File: src/rtl/calendar_pkg.sv
// Shared definitions for the BCD calendar counter: field select codes,
// BCD field limits, and the BCD increment and month-length helpers.
package calendar_pkg;

    typedef enum logic [2:0] {
        FIELD_CS    = 3'd0,
        FIELD_SEC   = 3'd1,
        FIELD_MIN   = 3'd2,
        FIELD_HOUR  = 3'd3,
        FIELD_DAY   = 3'd4,
        FIELD_MONTH = 3'd5,
        FIELD_YEAR  = 3'd6,
        FIELD_RSVD  = 3'd7
    } fieldSel_e;

    localparam logic [7:0] BCD_MAX_CS    = 8'h99;
    localparam logic [7:0] BCD_MAX_SEC   = 8'h59;
    localparam logic [7:0] BCD_MAX_MIN   = 8'h59;
    localparam logic [7:0] BCD_MAX_HOUR  = 8'h23;
    localparam logic [7:0] BCD_MAX_MONTH = 8'h12;
    localparam logic [7:0] BCD_ZERO      = 8'h00;
    localparam logic [7:0] BCD_ONE       = 8'h01;

    // Two-digit BCD increment that wraps to minVal once maxVal is reached.
    function automatic logic [7:0] bcdIncWrap(
        input logic [7:0] v,
        input logic [7:0] maxVal,
        input logic [7:0] minVal
    );
        if (v >= maxVal)
            return minVal;
        if (v[3:0] == 4'h9)
            return {v[7:4] + 4'h1, 4'h0};
        return {v[7:4], v[3:0] + 4'h1};
    endfunction

    function automatic logic [7:0] monthLen(
        input logic [7:0] month,
        input logic       leap
    );
        case (month)
            8'h04, 8'h06, 8'h09, 8'h11: return 8'h30;
            8'h02:                      return leap ? 8'h29 : 8'h28;
            default:                    return 8'h31;
        endcase
    endfunction

    // Divisible by 4 using the two low BCD year digits; no century rule.
    function automatic logic isLeapYear(input logic [7:0] yy);
        logic [3:0] units;
        units = yy[3:0];
        if (!yy[4])
            return (units == 4'h0) || (units == 4'h4) || (units == 4'h8);
        return (units == 4'h2) || (units == 4'h6);
    endfunction

endpackage

File: src/rtl/bcd_digit_pair.sv
// Two-digit BCD field register with wrap from maxVal back to minVal.
// Ports: clk, rst (sync, active-high), incEn, maxVal, minVal, clamp, value, carry.
module bcd_digit_pair
    import calendar_pkg::*;
(
    input  logic       clk,
    input  logic       rst,
    input  logic       incEn,
    input  logic [7:0] maxVal,
    input  logic [7:0] minVal,
    input  logic       clamp,
    output logic [7:0] value,
    output logic       carry
);

    // Carry out is asserted on the increment that wraps the field.
    assign carry = incEn && (value >= maxVal);

    // Clamp pulls an over-range value down to maxVal when the range
    // shrinks underneath it (day after a month or year change).
    always_ff @(posedge clk) begin
        if (rst)
            value <= minVal;
        else if (incEn)
            value <= bcdIncWrap(value, maxVal, minVal);
        else if (clamp && (value > maxVal))
            value <= maxVal;
    end

endmodule

File: src/rtl/bcd_calendar_counter.sv
// BCD date/time counter: hundredths..month in 2-digit pairs plus N-digit year.
// Ports: clk, rst (sync, active-high), tick, run, set_mode, field_sel, inc,
//        hundredths, seconds, minutes, hours, day, month, year, year_wrap.
// Optional macro LEAP_YEAR_EN: 29-day February when low year digits divide by 4.
module bcd_calendar_counter
    import calendar_pkg::*;
#(
    parameter int                         YEAR_DIGITS = 4,
    parameter logic [4*YEAR_DIGITS-1:0]   RESET_YEAR  = '0
) (
    input  logic                     clk,
    input  logic                     rst,
    input  logic                     tick,
    input  logic                     run,
    input  logic                     set_mode,
    input  logic [2:0]               field_sel,
    input  logic                     inc,
    output logic [7:0]               hundredths,
    output logic [7:0]               seconds,
    output logic [7:0]               minutes,
    output logic [7:0]               hours,
    output logic [7:0]               day,
    output logic [7:0]               month,
    output logic [4*YEAR_DIGITS-1:0] year,
    output logic                     year_wrap
);

    logic countStep;
    logic setInc;
    logic csInc, secInc, minInc, hourInc, dayInc, monthInc, yearInc;
    logic csCarry, secCarry, minCarry, hourCarry, dayCarry, monthCarry;
    logic clampDay;
    logic leapCur, leapNew;
    logic [7:0] monthNew;
    logic [7:0] curLen, newLen, dayMax;

    logic [3:0]             yearDig [YEAR_DIGITS];
    logic [YEAR_DIGITS:0]   yCarry;

    assign countStep = tick && run && !set_mode;
    assign setInc    = set_mode && inc;

    // Set-mode increments are confined to their own field; carries from
    // the lower pairs only propagate on a real count step.
    assign csInc    = countStep ||
                      (setInc && field_sel == FIELD_CS);
    assign secInc   = (countStep && csCarry) ||
                      (setInc && field_sel == FIELD_SEC);
    assign minInc   = (countStep && secCarry) ||
                      (setInc && field_sel == FIELD_MIN);
    assign hourInc  = (countStep && minCarry) ||
                      (setInc && field_sel == FIELD_HOUR);
    assign dayInc   = (countStep && hourCarry) ||
                      (setInc && field_sel == FIELD_DAY);
    assign monthInc = (countStep && dayCarry) ||
                      (setInc && field_sel == FIELD_MONTH);
    assign yearInc  = (countStep && monthCarry) ||
                      (setInc && field_sel == FIELD_YEAR);

    // A set-mode month/year change may shorten the month under the day;
    // the day limit then switches to the length of the new month/year.
    assign clampDay = setInc &&
                      (field_sel == FIELD_MONTH || field_sel == FIELD_YEAR);
    assign monthNew = (setInc && field_sel == FIELD_MONTH) ?
                      bcdIncWrap(month, BCD_MAX_MONTH, BCD_ONE) : month;
    assign curLen   = monthLen(month, leapCur);
    assign newLen   = monthLen(monthNew, leapNew);
    assign dayMax   = clampDay ? newLen : curLen;

`ifdef LEAP_YEAR_EN
    logic [7:0] yearLow;
    logic [7:0] yearLowNext;

    if (YEAR_DIGITS == 1) begin : gLowOne
        assign yearLow     = {4'h0, yearDig[0]};
        assign yearLowNext = {4'h0,
                              (yearDig[0] == 4'h9) ? 4'h0 : yearDig[0] + 4'h1};
    end else begin : gLowTwo
        assign yearLow     = {yearDig[1], yearDig[0]};
        assign yearLowNext = bcdIncWrap(yearLow, 8'h99, 8'h00);
    end

    assign leapCur = isLeapYear(yearLow);
    assign leapNew = isLeapYear(
        (setInc && field_sel == FIELD_YEAR) ? yearLowNext : yearLow);
`else
    assign leapCur = 1'b0;
    assign leapNew = 1'b0;
`endif

    bcd_digit_pair uCs (
        .clk(clk), .rst(rst), .incEn(csInc),
        .maxVal(BCD_MAX_CS), .minVal(BCD_ZERO), .clamp(1'b0),
        .value(hundredths), .carry(csCarry)
    );

    bcd_digit_pair uSec (
        .clk(clk), .rst(rst), .incEn(secInc),
        .maxVal(BCD_MAX_SEC), .minVal(BCD_ZERO), .clamp(1'b0),
        .value(seconds), .carry(secCarry)
    );

    bcd_digit_pair uMin (
        .clk(clk), .rst(rst), .incEn(minInc),
        .maxVal(BCD_MAX_MIN), .minVal(BCD_ZERO), .clamp(1'b0),
        .value(minutes), .carry(minCarry)
    );

    bcd_digit_pair uHour (
        .clk(clk), .rst(rst), .incEn(hourInc),
        .maxVal(BCD_MAX_HOUR), .minVal(BCD_ZERO), .clamp(1'b0),
        .value(hours), .carry(hourCarry)
    );

    bcd_digit_pair uDay (
        .clk(clk), .rst(rst), .incEn(dayInc),
        .maxVal(dayMax), .minVal(BCD_ONE), .clamp(clampDay),
        .value(day), .carry(dayCarry)
    );

    bcd_digit_pair uMonth (
        .clk(clk), .rst(rst), .incEn(monthInc),
        .maxVal(BCD_MAX_MONTH), .minVal(BCD_ONE), .clamp(1'b0),
        .value(month), .carry(monthCarry)
    );

    // Year: ripple of single BCD digits, each carrying on 9->0.
    assign yCarry[0] = yearInc;

    for (genvar i = 0; i < YEAR_DIGITS; i++) begin : gYear
        assign yCarry[i+1]   = yCarry[i] && (yearDig[i] == 4'h9);
        assign year[4*i +: 4] = yearDig[i];

        always_ff @(posedge clk) begin
            if (rst)
                yearDig[i] <= RESET_YEAR[4*i +: 4];
            else if (yCarry[i])
                yearDig[i] <= (yearDig[i] == 4'h9) ? 4'h0 : yearDig[i] + 4'h1;
        end
    end

    // Carry out of the top digit means every digit was 9.
    always_ff @(posedge clk) begin
        if (rst)
            year_wrap <= 1'b0;
        else
            year_wrap <= yCarry[YEAR_DIGITS];
    end

endmodule

File: config.mk
export PLATFORM = asap7
export DESIGN_NAME = bcd_calendar_counter
export DESIGN_NICKNAME = d
export VERILOG_FILES = /design/src/rtl/calendar_pkg.sv /design/src/rtl/bcd_digit_pair.sv /design/src/rtl/bcd_calendar_counter.sv
export SDC_FILE = /design/constraint.sdc
export NUM_CORES = 1
export LEC_CHECK = 0
export BUFFER_PORTS_ARGS = -buffer_cell BUFx3_ASAP7_75t_R
export CAP_MARGIN = 20
export CORE_ASPECT_RATIO = 0.6
export CORE_UTILIZATION = 44
export CORNER = TC
export CTS_CLUSTER_SIZE = 28
export DETAILED_ROUTE_END_ITERATION = 7
export HOLD_SLACK_MARGIN = 12.0
export PLACE_DENSITY = 0.72
export SETUP_SLACK_MARGIN = 5.0
export SLEW_MARGIN = 40
export SYNTH_ARGS = -nofsm -noshare
export SYNTH_HDL_FRONTEND = slang
export SYNTH_SLANG_ARGS = --single-unit
export TNS_END_PERCENT = 5
File: constraint.sdc
# times in ps, capacitances in fF
create_clock -name clk -period 420 [get_ports clk]
set_input_delay 63 -clock clk [delete_from_list [all_inputs] [get_ports clk]]
set_output_delay 63 -clock clk [all_outputs]
set_load 2 [all_outputs]
==> impl_metrics.ini, run 1 <==
[critical_path]
cp-startpoint = uMonth.value[3]
max_stage_delay_ps = 82
cp_top_family = compound AO/OA/AOI/OAI gates
required_ps = 479
worstSetupPathType = reg -> reg
crit_chain = INVx2, OR5x1, OA33x2, OA21x2, AO31x2, BUFx3, AOI211x1, NOR2x1, AO32x1
r2r_slack_ps = 22
critPathMaxFanout = 8
cp-start-kind = register
arrival_ps = 457
r2r_start = uMonth.value[3]
critical_path_buf_inv_count = 2
end_kind = register
slowest_stage = DFFHQNx1

[timing]
setup_viol = 0
slew_headroom_pct = 64.93
setup_ws_ps = 22.37
drv_slew = 0
min_period_over_period_pct = 94.67
hold_viol_final = 0
fin_setup_tns_ps = 0
grt_setup_unrepaired = false
worstMarginPinSlew_ps = 112.2
clock_skew_ps = 5.396
period_minus_slack_ps = 397.6
max_freq_mhz = 2515

[logic_synthesis]
synth_comb_area_leader = simple AND/OR/NAND/NOR gates
avgSynthCellArea_sq_um = 0.1190
synth_area_sq_um = 55.08
ys_types = 41
synth-compound-area-share_pct = 25.36
yosys_register_bits = 56
synthCells = 463
synth-simple-area-share_pct = 29.91
ys.warnings.count = 1
synth_flop_cell = DFFHQNx1
synthAdderAreaFrac_pct = 0
synth_xor_area_share_pct = 4.659
ys_top_cells_by_area = DFFHQNx1 30%, OA21x2 6.3%, INVx1 5.2%
netlist.top_cell.by_area = DFFHQNx1
yosysSeqAreaShare_pct = 29.65
synth_top_area_share_pct = 29.65
synthArstFlopShare_pct = 0

[worst_hold_path]
min_path_type = in -> reg
hold_start = rst

[cts]
ctsHtreeMaxLevel = 2
postCtsSetupBuffers = 0
insertion_delay_ps = 62
clkTransAtPathRegs_ps = 31
ctsHoldBuffers = 0
numCtsBuffers = 5
cts_tree = built
clkSinkCount = 56
clockBufferDepth = 2
cts-resized-gates = 0
cts-root-buf = BUFx4

[cells_and_area]
ff_latch_area_sq_um = 16.33
antenna_cells = 0
final_cell_mix = 80 x BUFx3, 65 x INVx1, 56 x DFFHQNx1
fillerInstances = 629
final_core_utilization_pct = 51.76
multi_input_area_sq_um = 33.01
nets = 540
layout_commonest_cell = BUFx3
drive_gt1_share_pct = 36.28
area_growth_pct = 13.39

[placement]
place_congestion = 0.5838
port_buffers = 64
dp_hpwl_um = 933.8
pre_cts_ws_ps = 26.90

[routing]
remaining_drc_errors = 0
drt-total-wl_mm = 1.181
drt_iter0_drc = 123
drtPass1Iterations = 4
routed-via-count = 4470
ant_nets = 0
wire_per_inst_um = 1.988
avgViaCountPerCell = 7.525

[die]
num_rows = 31
coreArea_sq_um = 120.7
initial_core_util_pct = 45.64
die_x_um = 16.44
io_pins = 74
die_area_sq_um = 175.4
dieHeight_um = 10.67

[outcome]
status = completed

[global_route]
grt_pass1_vias = 3932
grt_max_degree = 25
grt_pass1_wl_mm = 1.877
grt_use_total_pct = 8.212
overflow = 0

[power_and_ir_drop]
ir_drop_mv = 1.637
p_leak_nw = 67.22
p_per_area_nw_per_um2 = 4335

[run]
drv_cap = 0
## state kept, by name, summed over array words and instances (netlist names)
signal        cells
uCs.value         8
uMin.value        7
uMonth.value      5
uDay.value        6
uHour.value       6
uSec.value        7
year_wrap         1
yearDig          16
## cell type report
type	count	area share [%]
tap	62	2.894
inverter	69	4.972
tie	9	0.6303
multi-input combinational	310	52.85
sequential	56	26.14
clock inverter	1	0.1167
clock buffer	7	1.190
timing repair buffer	80	11.20
## cell usage after synthesis, drive strengths merged (8+ instances only)
cell	n
INV	69
DFFHQN	56
OA21	34
AND3	32
AND2	30
OR3	29
AO21	27
BUF	27
NAND2	20
OR4	15
XNOR2	15
AND4	14
NOR2	14
AOI21	13
OAI21	11
OR5	8
## final timing paths
kind                                 endpoint  cells past startpoint
worst max-delay path            uDay.value[2]                      9
worst min-delay path            yearDig[1][3]                      2
worst max register to register  uDay.value[2]                      9
worst min register to register  yearDig[0][3]                      1
## per-layer routing
layer,global-route usage (%),vias up,routed length [um]
M7,0,-,0
M6,0,0,0
M5,1.935,0,38
M4,3.216,49,160
M3,13.41,334,484
M2,21.85,2343,497
M1,-,1744,-
## stage by stage
stage / area, sq um / hold WS, ps / total power [W] / instances
final: 62.46 / 35.81 / 0.0002708 / 594
after global placement: 61.64 / 56.07 / 0.0001941 / 586
after detailed placement: 61.64 / 56.51 / 0.0001944 / 586
after CTS: 62.46 / 37.77 / 0.0002709 / 594
after floorplan: 55.43 / 53.11 / 0.0001895 / 471
after global routing: 62.46 / 35.95 / 0.0002773 / 594
## power breakdown
group          internal (W)  total (W)  switching, W
Clock             0.0000315  0.0000832     0.0000517
Combinational     0.0000112  0.0000273     0.0000161
Sequential         0.000159   0.000160    0.00000175
## kinds of logic after synthesis
family / count (synthesis)
buffers and inverters: 96
XOR/XNOR: 16
AO/OA/AOI/OAI: 117
AND/OR/NAND/NOR: 177
flip-flops: 56
other: 1
Power figures use the tool's default switching activity.
==> inputs of run 2 (changes only) <==
Clock period 420 ps to 415 ps, I/O delays scaled along.
==> run 2 against run 1 <==
Net effect:
- critical path depth is the same
- register-to-register slack got worse by 3 ps
- setup slack worse by 3.2 ps
- non-clock buffer count down 2
- cell count is 0.34% lower
- cell area is 0.37% higher
- combinational power about the same
- largest cell class unchanged
- maximum frequency up 0.46%
- clock power is 35% higher
- sequential power barely moved
- routed wire length shrank 3.4%
- critical path type unchanged
==> impl_metrics.ini, run 2 (synthesized netlist as in run 1, its figures left out) <==
[die]
dieHeight_um = 10.67
die_x_um = 16.44
io_pins = 74
die_area_sq_um = 175.4
num_rows = 31
initial_core_util_pct = 45.64
coreArea_sq_um = 120.7

[cells_and_area]
drive_gt1_share_pct = 36.04
regMostFlops = yearDig
reg.largest.list = yearDig (16), uCs.value (8)
largest_reg_flops = 16
final_cell_mix = 78 x BUFx3, 65 x INVx1, 56 x DFFHQNx1
nets = 538
area_growth_pct = 13.82
layout_commonest_cell = BUFx3
antenna_cells = 0
multi_input_area_sq_um = 33.01
ff_latch_area_sq_um = 16.33
fillerInstances = 643
final_core_utilization_pct = 51.95

[timing]
slew_headroom_pct = 70.35
setup_viol = 0
clock_skew_ps = 4.184
worstMarginPinSlew_ps = 94.88
hold_viol_final = 0
drv_slew = 0
grt_setup_unrepaired = false
min_period_over_period_pct = 95.38
period_minus_slack_ps = 395.8
fin_setup_tns_ps = 0
max_freq_mhz = 2526
setup_ws_ps = 19.18

[power_and_ir_drop]
p_leak_nw = 67.56
p_per_area_nw_per_um2 = 4800
sw_frac_of_total_pct = 23.98
p_sw_w = 0.00007216
power.share.clock_pct = 37.1
combPwrFrac_pct = 9.0
internal_power_w = 0.0002287
ir_drop_mv = 1.737
p_seq_share_pct = 53.9

[cts]
insertion_delay_ps = 60
ctsHoldBuffers = 0
clkTransAtPathRegs_ps = 33
cts-resized-gates = 0
clockBufferDepth = 2
cts_tree = built
ctsHtreeMaxLevel = 2
postCtsSetupBuffers = 0
clkSinkCount = 56
numCtsBuffers = 5
cts-root-buf = BUFx4

[run]
drv_cap = 0

[routing]
drt-total-wl_mm = 1.141
wire_per_inst_um = 1.927
drt_iter0_drc = 162
drtPass1Iterations = 4
remaining_drc_errors = 0
ant_nets = 0
routed-via-count = 4408
avgViaCountPerCell = 7.446

[critical_path]
cp-start-kind = register
crit_chain = INVx3, OR5x1, OA33x2, OA21x2, AO31x2, BUFx3, AOI211x1, NOR2x1, AO32x1
worstSetupPathType = reg -> reg
required_ps = 475
max_stage_delay_ps = 90
slowest_stage = DFFHQNx1
arrival_ps = 456
critPathMaxFanout = 9
end_kind = register

[placement]
pre_cts_ws_ps = 20.74
place_congestion = 0.5934
dp_hpwl_um = 896.5
port_buffers = 64

[global_route]
grt_use_total_pct = 7.817
overflow = 0
grt_max_degree = 25
grt_pass1_wl_mm = 1.808
grt_pass1_vias = 3894

[worst_hold_path]
min_path_type = in -> reg

[outcome]
status = completed
-- run 2: final timing paths --
kind	start	endpoint	slack [ps]	cells after the start
max	uMonth.value[1]	uDay.value[2]	19	9
min reg2reg	yearDig[0][3]	yearDig[0][3]	56	1
min	rst	yearDig[1][3]	34	2
max reg2reg	uMonth.value[1]	uDay.value[2]	19	9
-- run 2: metal layers --
| layer | global-route usage (%) | vias to the layer above | routed length, um |
|---|---|---|---|
| M2 | 20.96 | 2335 | 514 |
| M1 | - | 1740 | - |
| M6 | 0 | 0 | 0 |
| M7 | 0 | - | 0 |
| M3 | 12.71 | 282 | 453 |
| M5 | 1.693 | 0 | 37 |
| M4 | 3.080 | 51 | 134 |
-- run 2: layout make-up --
type                            instances  share of cell area [%]
Multi-Input combinational cell        310                   52.65
Timing Repair Buffer                   78                   10.88
Tie cell                                9                  0.6279
Tap cell                               62                   2.884
Inverter                               69                   4.953
Clock inverter                          1                  0.1163
Sequential cell                        56                   26.05
Clock buffer                            7                   1.837
-- run 2: per-stage QoR --
step / area [sq um] / hold WS, ps / power [W] / instances
after global placement: 61.47 / 56.09 / 0.0001963 / 584
final: 62.69 / 33.94 / 0.0003009 / 592
after global routing: 62.69 / 33.21 / 0.0003073 / 592
after detailed placement: 61.47 / 55.28 / 0.0001965 / 584
after floorplan: 55.43 / 53.11 / 0.0001917 / 471
after CTS: 62.69 / 34.16 / 0.0003012 / 592
-- run 2: worst max-delay path, delay by kind of cell, from the launching register on --
family,cells,cell delay [ps]
DFF,1,90
buffers and inverters,2,42
AOI/OAI and AO/OA,5,176
and+or+nand+nor,2,85
-- run 2: power by group through the flow --
stage          sequential, W  clock (W)  combinational (W)
2_1_floorplan       0.000169          0          0.0000228
3_3_place_gp        0.000169          0          0.0000268
3_5_place_dp        0.000169          0          0.0000270
4_1_cts             0.000162   0.000112          0.0000271
5_1_grt             0.000162   0.000116          0.0000286
6_report            0.000162   0.000112          0.0000271
==> inputs of run 3 (changes only) <==
Settings changed: PLACE_DENSITY 0.72 to 0.75.
==> run 3 against run 2 <==
Net effect:
- sequential power hardly changed
- die area did not move
- largest power group unchanged
- critical path depth unchanged
- non-clock buffer count rose by 3
- combinational power grew 1%
- global-route usage grew 0.060 points
- highest routed layer unchanged
- largest cell class unchanged
- first-iteration DRC count decreased by 8.0%
- clock power is 23% lower
==> impl_metrics.ini, run 3 (synthesized netlist as in run 1, its figures left out) <==
[cells_and_area]
reg.largest.list = yearDig (16), uCs.value (8)
antenna_cells = 0
drive_gt1_share_pct = 36.40
area_growth_pct = 13.74
design_area_sq_um = 62.65
nets = 541
layout_commonest_cell = BUFx3
largest_reg_flops = 16
regMostFlops = yearDig
final_cell_mix = 80 x BUFx3, 65 x INVx1, 56 x DFFHQNx1
final_core_utilization_pct = 51.91
fin_cells = 595

[critical_path]
r2r_end = uMonth.value[2]
required_ps = 467
reg2reg_depth = 9
arrival_ps = 444
cp-start-kind = register
worstSetupPathType = reg -> reg
r2r_slack_ps = 23
end_kind = register
critPathMaxFanout = 9
r2r_start = uMonth.value[4]

[cts]
ctsHtreeMaxLevel = 2
cts-root-buf = BUFx4
clkTransAtPathRegs_ps = 31
clkSinkCount = 56
ctsHoldBuffers = 0
insertion_delay_ps = 60
clockBufferDepth = 2
cts_tree = built
cts-resized-gates = 0
numCtsBuffers = 5
postCtsSetupBuffers = 0

[global_route]
grt_max_degree = 25
grt_use_total_pct = 7.876
grt_pass1_vias = 3929
overflow = 0
grt_pass1_wl_mm = 1.826

[outcome]
status = completed

[die]
die_x_um = 16.44
io_pins = 74
num_rows = 31
die_area_sq_um = 175.4
coreArea_sq_um = 120.7
initial_core_util_pct = 45.64
dieHeight_um = 10.67

[power_and_ir_drop]
ir_drop_mv = 2.473
p_per_area_nw_per_um2 = 4407
p_leak_nw = 67.66

[worst_hold_path]
hold_start = rst
min_path_type = in -> reg
min_to = yearDig[1][3]
min_path_cells = 2

[timing]
max_freq_mhz = 2548
slew_headroom_pct = 67.97
grt_setup_unrepaired = false
min_period_over_period_pct = 94.57
worstMarginPinSlew_ps = 102.5
hold_viol_final = 0
setup_viol = 0
clock_skew_ps = 4.089
drv_slew = 0
period_minus_slack_ps = 392.5
fin_setup_tns_ps = 0

[routing]
drt_iter0_drc = 149
wire_per_inst_um = 1.921
remaining_drc_errors = 0
drt-total-wl_mm = 1.143
drtPass1Iterations = 4
ant_nets = 0
routed-via-count = 4490
avgViaCountPerCell = 7.546

[placement]
place_congestion = 0.5780
place_area_sq_um = 61.47
port_buffers = 64
placedCellCount = 584
dp_hpwl_um = 887.5

[run]
drv_cap = 0
-- run 3: cell count changes in the layout (fill, tap and decap cells not counted), sizes merged --
cell,delta
BUF,+3
-- run 3: cell type report --
| class | count | area (sq um) |
|---|---|---|
| inverter | 69 | 3.106 |
| clock inverter | 1 | 0.07290 |
| timing repair buffer | 81 | 7.144 |
| sequential | 56 | 16.33 |
| tap | 62 | 1.808 |
| multi-input combinational | 310 | 33.01 |
| clock buffer | 7 | 0.7873 |
| tie | 9 | 0.3937 |
| fill | 625 | 58.03 |
-- run 3: how the worst max path moves through the flow --
| stage | from | to | slack, ps | cells past startpoint |
|---|---|---|---|---|
| floorplan | uCs.value[4] | yearDig[0][2] | 17 | 11 |
| global placement | set_mode | yearDig[1][1] | 20 | 9 |
| detailed placement | set_mode | yearDig[1][1] | 13 | 9 |
| CTS | uMonth.value[4] | yearDig[1][1] | 18 | 8 |
| global route | uMonth.value[4] | uDay.value[2] | 11 | 9 |
| finish | uMonth.value[4] | uMonth.value[2] | 23 | 9 |
-- run 3: per-stage QoR --
stage	power [W]	worst slack, ps	hold slack (ps)
final	0.0002761	22.53	36.73
after global routing	0.0002840	10.94	36.67
after CTS	0.0002775	17.86	36.55
after detailed placement	0.0001965	12.97	55.11
after global placement	0.0001962	19.51	54.81
after floorplan	0.0001917	16.70	53.11
-- run 3: where the power goes --
part | internal (W) | switching [W] | leakage (nW)
clock network | 0.0000355 | 0.0000508 | 1.05
logic | 0.0000115 | 0.0000160 | 54.4
registers | 0.000160 | 0.00000176 | 12.3
-- run 3: worst max-delay path, stage by stage (launching register included) --
cell and delay, ps:
DFFHQNx1 87, INVx2 19, OR5x1 46, OA33x2 48
OA21x2 29, AO31x2 24, BUFx3 28, OAI21x1 26
AND5x1 46, OA31x2 27
-- run 3: layer usage --
layer / up-vias / wire length, um / GRT usage (%)
M1: 1746 / - / -
M2: 2367 / 479 / 20.07
M3: 324 / 469 / 12.98
M4: 53 / 145 / 3.488
M5: 0 / 50 / 2.274
M6: 0 / 0 / 0
M7: - / 0 / 0
